File: src/rtl/alu_buffer_fifo.sv
// alu_buffer_fifo: registered successor to the ALU pass-through mode.
// Each accepted operation picks one operand (or its complement), derives the
// N/Z/V/C flags for that result and queues {result, N, Z, V, C, set_flags} in
// a DEPTH-entry FIFO. The architectural NZCV register follows popped entries
// that carry set_flags. Sits between operand fetch and writeback.
module alu_buffer_fifo #(
  parameter int WIDTH = 64,
  parameter int DEPTH = 4
) (
  input  logic                       clk,
  input  logic                       rst_n,
  input  logic                       in_valid,
  output logic                       in_ready,
  input  logic [WIDTH-1:0]           A,
  input  logic [WIDTH-1:0]           B,
  input  logic [2:0]                 select,
  input  logic                       set_flags,
  input  logic                       flush,
  output logic                       out_valid,
  input  logic                       out_ready,
  output logic [WIDTH-1:0]           out,
  output logic                       negative,
  output logic                       zero,
  output logic                       overflow,
  output logic                       carry_flag,
  output logic [3:0]                 flags_q,
  output logic [$clog2(DEPTH+1)-1:0] count
);

  localparam int PW = $clog2(DEPTH);
  localparam int CW = $clog2(DEPTH+1);
  // Entry layout: [EW-1:5] result, [4] N, [3] Z, [2] V, [1] C, [0] set_flags
  localparam int EW = WIDTH + 5;
  localparam logic [CW-1:0] FullCount = CW'(DEPTH);

  logic [PW-1:0]    wrPtr_q, wrPtr_d;
  logic [PW-1:0]    rdPtr_q, rdPtr_d;
  logic [CW-1:0]    count_q, count_d;
  logic [3:0]       flags_d;
  logic [EW-1:0]    mem_q [DEPTH];

  logic [WIDTH-1:0] result;
  logic             resultNeg;
  logic             resultZero;
  logic [EW-1:0]    pushEntry;
  logic [EW-1:0]    headEntry;
  logic             pushEn;
  logic             popEn;

  // Operand selection; unused select codes deliberately produce a zero result
  always_comb begin
    result = '0;
    case (select)
      3'b000:  result = B;
      3'b001:  result = A;
      3'b111:  result = ~B;
      default: result = '0;
    endcase
  end

  // Flags for the selected result; a pure pass never overflows or carries
  assign resultNeg  = result[WIDTH-1];
  assign resultZero = (result == '0);
  assign pushEntry  = {result, resultNeg, resultZero, 1'b0, 1'b0, set_flags};

  // Handshake decode straight from the count register, so in_ready never
  // depends on out_ready and a full FIFO refuses a push even while popping
  assign in_ready  = (count_q != FullCount);
  assign out_valid = (count_q != '0);
  assign pushEn    = in_valid && in_ready && !flush;
  assign popEn     = out_valid && out_ready && !flush;

  // Head entry is read from registered storage at the read pointer
  assign headEntry  = mem_q[rdPtr_q];
  assign out        = headEntry[EW-1:5];
  assign negative   = headEntry[4];
  assign zero       = headEntry[3];
  assign overflow   = headEntry[2];
  assign carry_flag = headEntry[1];
  assign count      = count_q;

  // Next-state for pointers, occupancy and the architectural flag register;
  // flush wins over any push or pop in the same cycle and freezes flags
  always_comb begin
    wrPtr_d = wrPtr_q;
    rdPtr_d = rdPtr_q;
    count_d = count_q;
    flags_d = flags_q;
    if (flush) begin
      wrPtr_d = '0;
      rdPtr_d = '0;
      count_d = '0;
    end else begin
      if (pushEn) begin
        wrPtr_d = wrPtr_q + PW'(1);
      end
      if (popEn) begin
        rdPtr_d = rdPtr_q + PW'(1);
        if (headEntry[0]) begin
          flags_d = {headEntry[4], headEntry[3], headEntry[1], headEntry[2]};
        end
      end
      case ({pushEn, popEn})
        2'b10:   count_d = count_q + CW'(1);
        2'b01:   count_d = count_q - CW'(1);
        default: count_d = count_q;
      endcase
    end
  end

  // Control state register with asynchronous clear of all bookkeeping
  always_ff @(posedge clk or negedge rst_n) begin
    if (!rst_n) begin
      wrPtr_q <= '0;
      rdPtr_q <= '0;
      count_q <= '0;
      flags_q <= 4'b0000;
    end else begin
      wrPtr_q <= wrPtr_d;
      rdPtr_q <= rdPtr_d;
      count_q <= count_d;
      flags_q <= flags_d;
    end
  end

  // Entry storage; contents are meaningless until written, so no reset
  always_ff @(posedge clk) begin
    if (pushEn) begin
      mem_q[wrPtr_q] <= pushEntry;
    end
  end

endmodule

File: config.mk
export PLATFORM = ihp-sg13g2
export DESIGN_NAME = alu_buffer_fifo
export DESIGN_NICKNAME = d
export VERILOG_FILES = /design/src/rtl/alu_buffer_fifo.sv
export SDC_FILE = /design/constraint.sdc
export NUM_CORES = 1
export LEC_CHECK = 0
export BUFFER_PORTS_ARGS = -buffer_cell sg13g2_buf_2
export CORE_MARGIN = 20
export CORE_UTILIZATION = 52
export DETAILED_ROUTE_END_ITERATION = 10
export PLACE_DENSITY = 0.83
export SLEW_MARGIN = 20
export SYNTH_ARGS = -nofsm -noshare
export SYNTH_HDL_FRONTEND = slang
export SYNTH_SLANG_ARGS = --single-unit
File: constraint.sdc
create_clock -name clk -period 1.7 [get_ports clk]
set_clock_uncertainty 0.15 [all_clocks]
set_input_delay 0.34 -clock clk [delete_from_list [all_inputs] [get_ports clk]]
set_output_delay 0.34 -clock clk [all_outputs]
set_load 0.05 [all_outputs]
==> reports/summary.txt, run 1 <==
status: finished, violations left
violated checks: setup timing
# rows: 57
Mapped Cells: 1295
synth warn: 1
Total Power: 25370 uW
routability cong.: 0.5698
router iterations before antenna repair: 5
hold_buf cts: 0
Max Clk Rate: 0.4894 GHz
CTS Sinks: 273
unrepaired setup endpoints after global routing: yes
# setup viols final: 10
pins over their fanout limit: 0
# Taps: 0
Cell Area, Synth: 24970 sq um
final hold slack: 0.06716 ns
Slew headroom: 0.8749
worst-skew pair later-pin latency: 0.31 ns
pwr dens: 743.7 nW/um^2
core area: 47160 sq um
CTS Buf Count: 44
Yosys reg bits: 273
# H-tree levels: 3
top_reg_cell synth: dfrbpq_1
initial antenna violation count: 0
final wirelength: 69.85 mm
DR iter-0 viols: 1033
PortBufs: 209
ANT cells: 0
WP data arrival: 2.06 ns
CP Class: in -> reg
area grow syn2layout: 36.64%
setup ws final: -0.3435 ns
Tcrit/Tclk final: 1.202
worst-path maximum fanout: 6
crit end category: flip-flop
drt drc: 0
Fin. Hold Viols: 0
max cap viols: 0
global route overflow: 0
CTS tree: built
Worst Hold Class: in -> reg
Die Area: 67150 sq um
share of layout cells above drive strength 1: 0.2106
fin nets: 2084
io pins: 214
leakage: 1.174 uW
vias in the first global route: 12370
worst slew pin tran: 0.3136 ns
Routed Antenna Nets: 0
synth unique cells: 30
via density per instance: 6.529
Initial Util: 0.5295
detailed placement HPWL: 47.43 mm
Req. time, crit path: 1.72 ns
peak supply drop: 34.87 mV
Tmin final: 2.043 ns
Chip Height: 259.1 um
largest net degree at the start of global routing: 9
DR vias: 12750
sequential share of the synthesized area: 0.5357
Overall Global Routing Usage: 0.1278
crit path launch type: primary input
mean routed wirelength per cell: 35.78 um
Mean Syn Cell Area: 19.28 sq um
CTS Root Cell: buf_8
CTS Buffer Depth: 3
first-pass GRT wire length: 96.59 mm
Clk pin slew, worst setup/hold paths: 0.03 ns
Die Wd: 259.1 um
Final Slew Violations: 0
logic make-up after synthesis:
family                 after synthesis  share of synthesized area
other                                2                  0.0005814
AND/OR/NAND/NOR                    311                    0.09680
flip-flops                         273                     0.5357
multiplexers                       136                     0.1516
AO/OA/AOI/OAI                      329                     0.1243
XOR/XNOR                             7                   0.004070
buffers and inverters              237                    0.08699
power breakdown:
part           internal, uW  switching (uW)
Clock                  3880            1990
Sequential            11100             778
Combinational          3750            3830
per-stage QoR:
stage	utilization	setup slack (ns)	setup TNS (ns)	std cells	instance area, sq um
finish	0.7235	-0.3435	-1.489	1952	34120
global route	0.7235	-0.3870	-3.763	1952	34120
CTS	0.7109	-0.1863	-1.578	1955	33520
detailed placement	0.6411	-0.7301	-3.195	1861	30230
global placement	0.6411	-0.6890	-2.753	1861	30230
floorplan	-	0.01386	0	1561	26900
layer usage:
layer	global-route usage	wire [um]	vias to the layer above
Metal4	0.02463	8860	25
Metal2	0.3347	35190	6022
Metal1	-	-	5799
Metal5	0	215	-
Metal3	0.1716	25590	899
final cells by class:
cell class / count / area (sq um)
flip-flops and latches: 273 / 13380
clock buffers: 50 / 2072
clock inverters: 1 / 5.443
multi-input cells: 783 / 9409
tie cells: 268 / 1945
fillers: 1752 / 13040
repair buffers: 510 / 6944
inverters: 67 / 364.7
worst max-delay path, cell delays in order:
cell     delay (ns)
buf_16         0.06
and3_2         0.16
buf_8          0.11
buf_16         0.08
buf_1          0.09
a22oi_1        0.27
nand4_1        0.27
nor4_2         0.17
nand4_1        0.26
buf_4          0.15
o21ai_1        0.09
cells in the mapped netlist, types with 2 or more instances:
cell      number  area [sq um]
inv_1         67         364.7
buf_16         5         226.8
nor4_2         4         87.09
nand3_1        2         18.14
nand2_1       72         522.5
mux2_1        70          1270
nand4_1       18         196.0
nor2_1       203          1473
nand2b_1       2         18.14
nor2b_1        3         27.22
buf_8          3         70.76
a21oi_1      195          1769
mux4_1        66          2515
xnor2_1        4         58.06
nor3_1         2         18.14
buf_2        100         907.2
o21ai_1       68         616.9
dfrbpq_1     273         13370
buf_4         21         304.8
a22oi_1       65         705.2
buf_1         41         297.6
xor2_1         3         43.55
timing repair:
item / in CTS / in global routing
resized for setup: 103 / 65
setup endpoints to repair: 70 / 74
pin swaps: 15 / 16
gates cloned: 0 / 0
hold endpoints to repair: 0 / 0
setup buffers: 43 / 13
flip-flops by register name, summed over array words and instances, names as in the netlist:
register	cells
rdPtr_q	2
flags_q	2
count	3
wrPtr_q	2
mem_q	264
cells in the final DEF, fill, tap and decap left out, drive strengths merged, types with 4 or more instances in the layout:
cell type and count:
a21oi 195, a22oi 65, buf 560, dfrbpq 273, inv 68, mux2 70
mux4 66, nand2 72, nand4 18, nor2 203, nor4 5, o21ai 68
tiehi 264, tielo 4, xnor2 4
worst paths after layout:
kind                              startpoint           end  slack, ns  cells past startpoint
worst max-delay path               select[0]   mem_q[0][1]      -0.34                     11
worst min-delay path                   flush      count[0]       0.07                      2
worst max register to register      count[2]  mem_q[0][32]       0.09                      8
worst min register to register  mem_q[3][23]  mem_q[3][23]       0.13                      2
max in group asynchronous              rst_n    wrPtr_q[0]       1.07                      2
min in group asynchronous              rst_n      count[0]       0.08                      1
Note: power is estimated with default switching activity, not from simulation.
==> run 2, diff against run 1 <==
--- a/config.mk
+++ b/config.mk
@@ -7,9 +7,9 @@
 export LEC_CHECK = 0
 export BUFFER_PORTS_ARGS = -buffer_cell sg13g2_buf_2
 export CORE_MARGIN = 20
-export CORE_UTILIZATION = 52
+export CORE_UTILIZATION = 55
 export DETAILED_ROUTE_END_ITERATION = 10
-export PLACE_DENSITY = 0.83
+export PLACE_DENSITY = 0.84
 export SLEW_MARGIN = 20
 export SYNTH_ARGS = -nofsm -noshare
 export SYNTH_HDL_FRONTEND = slang
==> constraint.sdc (replaced) <==
create_clock -name clk -period 2.2 [get_ports clk]
set_clock_uncertainty 0.15 [all_clocks]
set_input_delay 0.44 -clock clk [delete_from_list [all_inputs] [get_ports clk]]
set_output_delay 0.44 -clock clk [all_outputs]
set_load 0.05 [all_outputs]
==> run 2 against run 1 <==
The run now ends clean. Clock power shrank 24%. Hold slack gained 0.067 ns. Sequential share of layout area grew 3.6 points. Sequential power shrank 23%. Critical path depth is the same. Via count shrank 8.7%. Total power shrank 28%. Combinational power shrank 40%. Count of clock-buffer cells in the layout is the same. Critical path type unchanged.
==> reports/summary.txt, run 2 (synthesis gave the netlist of run 1 again) <==
io pins: 214
dpl cell area: 29120 sq um
# H-tree levels: 3
CTS Buffer Depth: 3
CP Class: in -> reg
fin area: 31200 sq um
CTS Root Cell: buf_8
WL Metal4: 3.901 mm
Tmin final: 2.109 ns
Total Power: 18220 uW
final wirelength: 58.79 mm
Metal3 wire length: 23.11 mm
worst-skew pair later-pin latency: 0.31 ns
Die Wd: 253.1 um
pwr dens: 583.9 nW/um^2
area grow syn2layout: 24.97%
mean routed wirelength per cell: 31.07 um
largest net degree at the start of global routing: 9
pins over their fanout limit: 0
# setup viols final: 0
DR iter-0 viols: 871
router iterations before antenna repair: 4
PortBufs: 209
CTS Sinks: 273
Die Area: 64040 sq um
detailed placement HPWL: 46.99 mm
Tcrit/Tclk final: 0.9588
routability cong.: 0.5965
Final Slew Violations: 0
first-pass GRT wire length: 87.34 mm
initial antenna violation count: 0
crit end category: flip-flop
Initial Util: 0.5648
DR vias: 11640
commonest non-fill, non-tap cell in the layout: dfrbpq_1
Max Clk Rate: 0.4741 GHz
status: finished, final reports clean
via density per instance: 6.150
max cap viols: 0
most flop-heavy register: mem_q
Worst Hold Class: reg -> reg
unrepaired setup endpoints after global routing: no
# Taps: 0
Req. time, crit path: 2.22 ns
hold_buf cts: 0
ANT cells: 0
core area: 44210 sq um
Routed Antenna Nets: 0
max reg flops: 264
worst-path maximum fanout: 8
Fin. Hold Viols: 0
global route overflow: 0
Clk pin slew, worst setup/hold paths: 0.03 ns
drt drc: 0
share of layout cells above drive strength 1: 0.1644
WP data arrival: 2.13 ns
fin nets: 2024
CTS tree: built
crit path launch type: primary input
Overall Global Routing Usage: 0.1181
leakage: 1.047 uW
worst slew pin tran: 0.5429 ns
# rows: 55
Chip Height: 253.1 um
most frequent cells in the layout: dfrbpq_1 (273), tiehi (264), buf_2 (226)
CTS Buf Count: 44
peak supply drop: 7.392 mV
Slew headroom: 0.7835
vias in the first global route: 11470
WL Metal2: 31.69 mm
run 2: cell count changes in the layout (fill, tap and decap cells not counted):
cell      change
dfrbpq_2      -2
buf_2        +50
buf_8        -76
buf_1        +39
nor3_1        -1
nor3_2        +1
dfrbpq_1      +2
buf_16       -26
buf_4        -47
run 2: report_power, final:
| part | total [uW] | switching, uW | internal, uW |
|---|---|---|---|
| Clock | 4490 | 1490 | 3000 |
| Sequential | 9150 | 541 | 8610 |
| Combinational | 4580 | 2650 | 1930 |
run 2: worst max-delay path: stages:
cell and delay (ns):
buf_2 0.09, buf_16 0.09, buf_2 0.14, buf_2 0.17
mux2_1 0.19, a22oi_1 0.12, nand4_1 0.26, nor4_2 0.20
nand4_1 0.17, buf_4 0.13, o21ai_1 0.11
run 2: cell type report:
cell class / count / area (sq um)
multi-input combinational: 783 / 9417
tie: 268 / 1945
fill: 1913 / 13000
clock inverter: 1 / 5.443
sequential: 273 / 13370
clock buffer: 50 / 2072
timing repair buffer: 450 / 4026
inverter: 67 / 364.7
run 2: metal layers:
metal,global-route usage,vias to the layer above,part of all wire
Metal5,0,-,0.0015
Metal3,0.1639,501,0.39
Metal1,-,5669,-
Metal2,0.3185,5458,0.54
Metal4,0.007825,8,0.066
run 2: repair_timing:
action                     in CTS  in global routing
setup buffers                   0                  0
resized for setup               0                  1
setup endpoints to repair       0                  3
run 2: per-stage QoR:
| step | hold slack (ns) | util | TNS [ns] | instances | setup slack [ns] |
|---|---|---|---|---|---|
| global placement | 0.1214 | 0.6585 | -0.3376 | 1840 | -0.09113 |
| global route | 0.1356 | 0.7058 | 0 | 1892 | 0.01223 |
| finish | 0.1337 | 0.7058 | 0 | 1892 | 0.09053 |
| CTS | 0.1364 | 0.7057 | 0 | 1892 | 0.08231 |
| detailed placement | 0.1267 | 0.6587 | -0.4080 | 1841 | -0.1085 |
| floorplan | 0.1122 | - | 0 | 1561 | 0.3105 |
run 2: path summary, 6_finish.rpt:
| path | start | slack, ns | to | cells after the start |
|---|---|---|---|---|
| max | select[0] | 0.09 | mem_q[1][1] | 11 |
| min | mem_q[3][26] | 0.13 | mem_q[3][26] | 2 |
| max reg2reg | count[0] | 0.26 | mem_q[0][21] | 10 |
| min reg2reg | mem_q[3][26] | 0.13 | mem_q[3][26] | 2 |
| max in group asynchronous | rst_n | 1.47 | wrPtr_q[1] | 2 |
| min in group asynchronous | rst_n | 0.17 | flags_q[2] | 1 |
==> run 3, diff against run 2 <==
--- a/config.mk
+++ b/config.mk
@@ -5,11 +5,14 @@
 export SDC_FILE = /design/constraint.sdc
 export NUM_CORES = 1
 export LEC_CHECK = 0
+export ABC_AREA = 1
 export BUFFER_PORTS_ARGS = -buffer_cell sg13g2_buf_2
+export CELL_PAD_IN_SITES_DETAIL_PLACEMENT = 1
+export CELL_PAD_IN_SITES_GLOBAL_PLACEMENT = 2
 export CORE_MARGIN = 20
-export CORE_UTILIZATION = 55
+export CORE_UTILIZATION = 40
 export DETAILED_ROUTE_END_ITERATION = 10
-export PLACE_DENSITY = 0.84
+export PLACE_DENSITY = 0.87
 export SLEW_MARGIN = 20
 export SYNTH_ARGS = -nofsm -noshare
 export SYNTH_HDL_FRONTEND = slang
==> run 3 against run 2 <==
Synthesized cell count is 9.9% higher. Largest power group unchanged. Wire length increased by 11%. Utilization shrank 21 points. Count of clock-buffer cells in the layout unchanged. Cell area rose by 4.6%. Critical path depth fell by 4. Cell count grew 6.1%. Register-to-register slack better by 0.13 ns. Area after synthesis increased by 7.5%. Sequential cell count did not move.
==> reports/summary.txt, run 3 <==
status: finished, final reports clean
area leader, netlist: dfrbpq_1
max cap viols: 0
Yosys reg bits: 273
Max Clk Rate: 0.4808 GHz
Routed Antenna Nets: 0
Req. time, crit path: 1.61 ns
Sw Ratio: 0.2254
commonest non-fill, non-tap cell in the layout: dfrbpq_1
max reg flops: 264
sequential share of power: 0.532
DR iter-0 viols: 546
fin util: 0.4982
CTS Buffer Depth: 3
Clk pin slew, worst setup/hold paths: 0.03 ns
list of most frequent post-synthesis cells: dfrbpq_1 (273), mux2_1 (258), nand2_1 (242), a21oi_1 (139), nand3_1 (93)
post-synth top area share: 0.4982
Tcrit/Tclk final: 0.9453
max incr delay on CP: 0.25 ns
Cell Chain, Critical Path: inv_1, buf_8, buf_2, buf_2, nand2_1, a22oi_1, buf_8
area taken by multi-input logic gates: 11140 sq um
CTS Buf Count: 44
CTS tree: built
CTS Sinks: 273
peak supply drop: 5.951 mV
CP max-delay cell: a22oi_1
detailed placement HPWL: 52.52 mm
mean routed wirelength per cell: 32.42 um
worst slew pin tran: 0.4655 ns
# H-tree levels: 3
# setup viols final: 0
final wirelength: 65.06 mm
Final Slew Violations: 0
Cell Area, Synth: 26850 sq um
combinational power share: 0.181
Die Wd: 299.1 um
fin nets: 2139
setup TNS: 0 ns
crit path launch type: flip-flop
drt drc: 0
global route overflow: 0
Fin. Hold Viols: 0
Tmin final: 2.080 ns
hold_buf cts: 0
PortBufs: 209
CP Class: reg -> out
Final Non-Filler Cells: 2007
most frequent cells in the layout: dfrbpq_1 (272), tiehi (264), mux2_1 (258)
router iterations before antenna repair: 5
Placed Cells: 1956
Worst Hold Class: in -> reg
Die Area: 89450 sq um
Initial Util: 0.4097
routability cong.: 0.5410
largest net degree at the start of global routing: 9
Clk network pwr share: 0.287
core area: 65520 sq um
worst-skew pair later-pin latency: 0.31 ns
share of layout cells above drive strength 1: 0.2202
most common cell in the netlist: dfrbpq_1
Power Internal: 12230 uW
WP data arrival: 1.49 ns
unrepaired setup endpoints after global routing: yes
Overall Global Routing Usage: 0.09420
CTS Root Cell: buf_8
ANT cells: 0
Mapped Cells: 1423
sequential share of the synthesized area: 0.4982
via density per instance: 5.686
final hold slack: 0.1446 ns
top_reg_cell synth: dfrbpq_1
first-pass GRT wire length: 96.65 mm
most area-consuming cells after synthesis: dfrbpq_1 (50%), mux2_1 (17%), nand2_1 (6.5%)
pwr dens: 483.6 nW/um^2
Total Power: 15790 uW
Mean Syn Cell Area: 18.87 sq um
Chip Height: 299.1 um
vias in the first global route: 12650
P_sw: 3558 uW
synth warn: 1
most flop-heavy register: mem_q
# rows: 67
leakage: 2.075 uW
DR vias: 11410
synth unique cells: 27
pins over their fanout limit: 0
# Taps: 0
crit end category: primary output
worst-path maximum fanout: 8
flip-flop and latch area: 13380 sq um
Slew headroom: 0.8144
initial antenna violation count: 0
io pins: 214
area grow syn2layout: 21.60%
Fill cells: 4327
run 3: area by class of cell:
cell class / count / share of cell area
Timing Repair Buffer: 434 / 0.1226
Inverter: 14 / 0.003279
Multi-Input combinational cell: 967 / 0.3412
Tie cell: 268 / 0.05958
Clock buffer: 50 / 0.06347
Sequential cell: 273 / 0.4097
Clock inverter: 1 / 0.0001667
run 3: stage by stage:
step                      worst slack (ns)  instance area, sq um
after floorplan                     0.3827                 28780
after detailed placement           0.04255                 30410
after CTS                         0.002210                 32500
after global routing              -0.01709                 32650
after global placement              0.1158                 30410
final                               0.1203                 32650
run 3: repair_timing:
item	in CTS	in global routing
endpoints found under the setup margin	8	38
setup buffers	0	0
pin swaps	0	3
gates resized for setup	6	35
hold endpoints to repair	0	0
run 3: final timing paths:
check                            startpoint           end  slack, ns  cells after the start
min in group asynchronous             rst_n      count[0]       0.15                      1
worst max register to register     count[0]  mem_q[1][62]       0.39                      9
worst max-delay path             rdPtr_q[0]       out[37]       0.12                      7
worst min-delay path                  flush      count[1]       0.14                      2
max in group asynchronous             rst_n    flags_q[2]       1.45                      2
worst min register to register  mem_q[3][1]   mem_q[3][1]       0.15                      2
run 3: logic make-up after synthesis:
logic type             share of synthesized area
AND/OR/NAND/NOR                           0.1630
buffers and inverters                    0.08644
multiplexers                              0.1744
flip-flops                                0.4982
other                                  0.0005407
AO/OA/AOI/OAI                            0.07689
XOR/XNOR                               0.0005407
run 3: critical path: cells and delay by family, from the launching register on:
kind,cells,cell delay [ns]
buf+inv,5,0.64
compound gates,1,0.25
flops,1,0.21
simple gates,1,0.07
run 3: power by group through the flow:
stage | clock network [uW] | registers, uW | logic, uW
floorplan | 0 | 8350 | 1970
global placement | 0 | 8420 | 2740
detailed placement | 0 | 8460 | 2790
CTS | 4560 | 8410 | 2820
global route | 4740 | 8480 | 3090
finish | 4530 | 8400 | 2860
run 3: routing by layer:
metal / routed length [um] / global-route usage
Metal2: 36040 / 0.2378
Metal3: 28220 / 0.1481
Metal4: 804 / 0.0002882
Metal5: 0 / 0
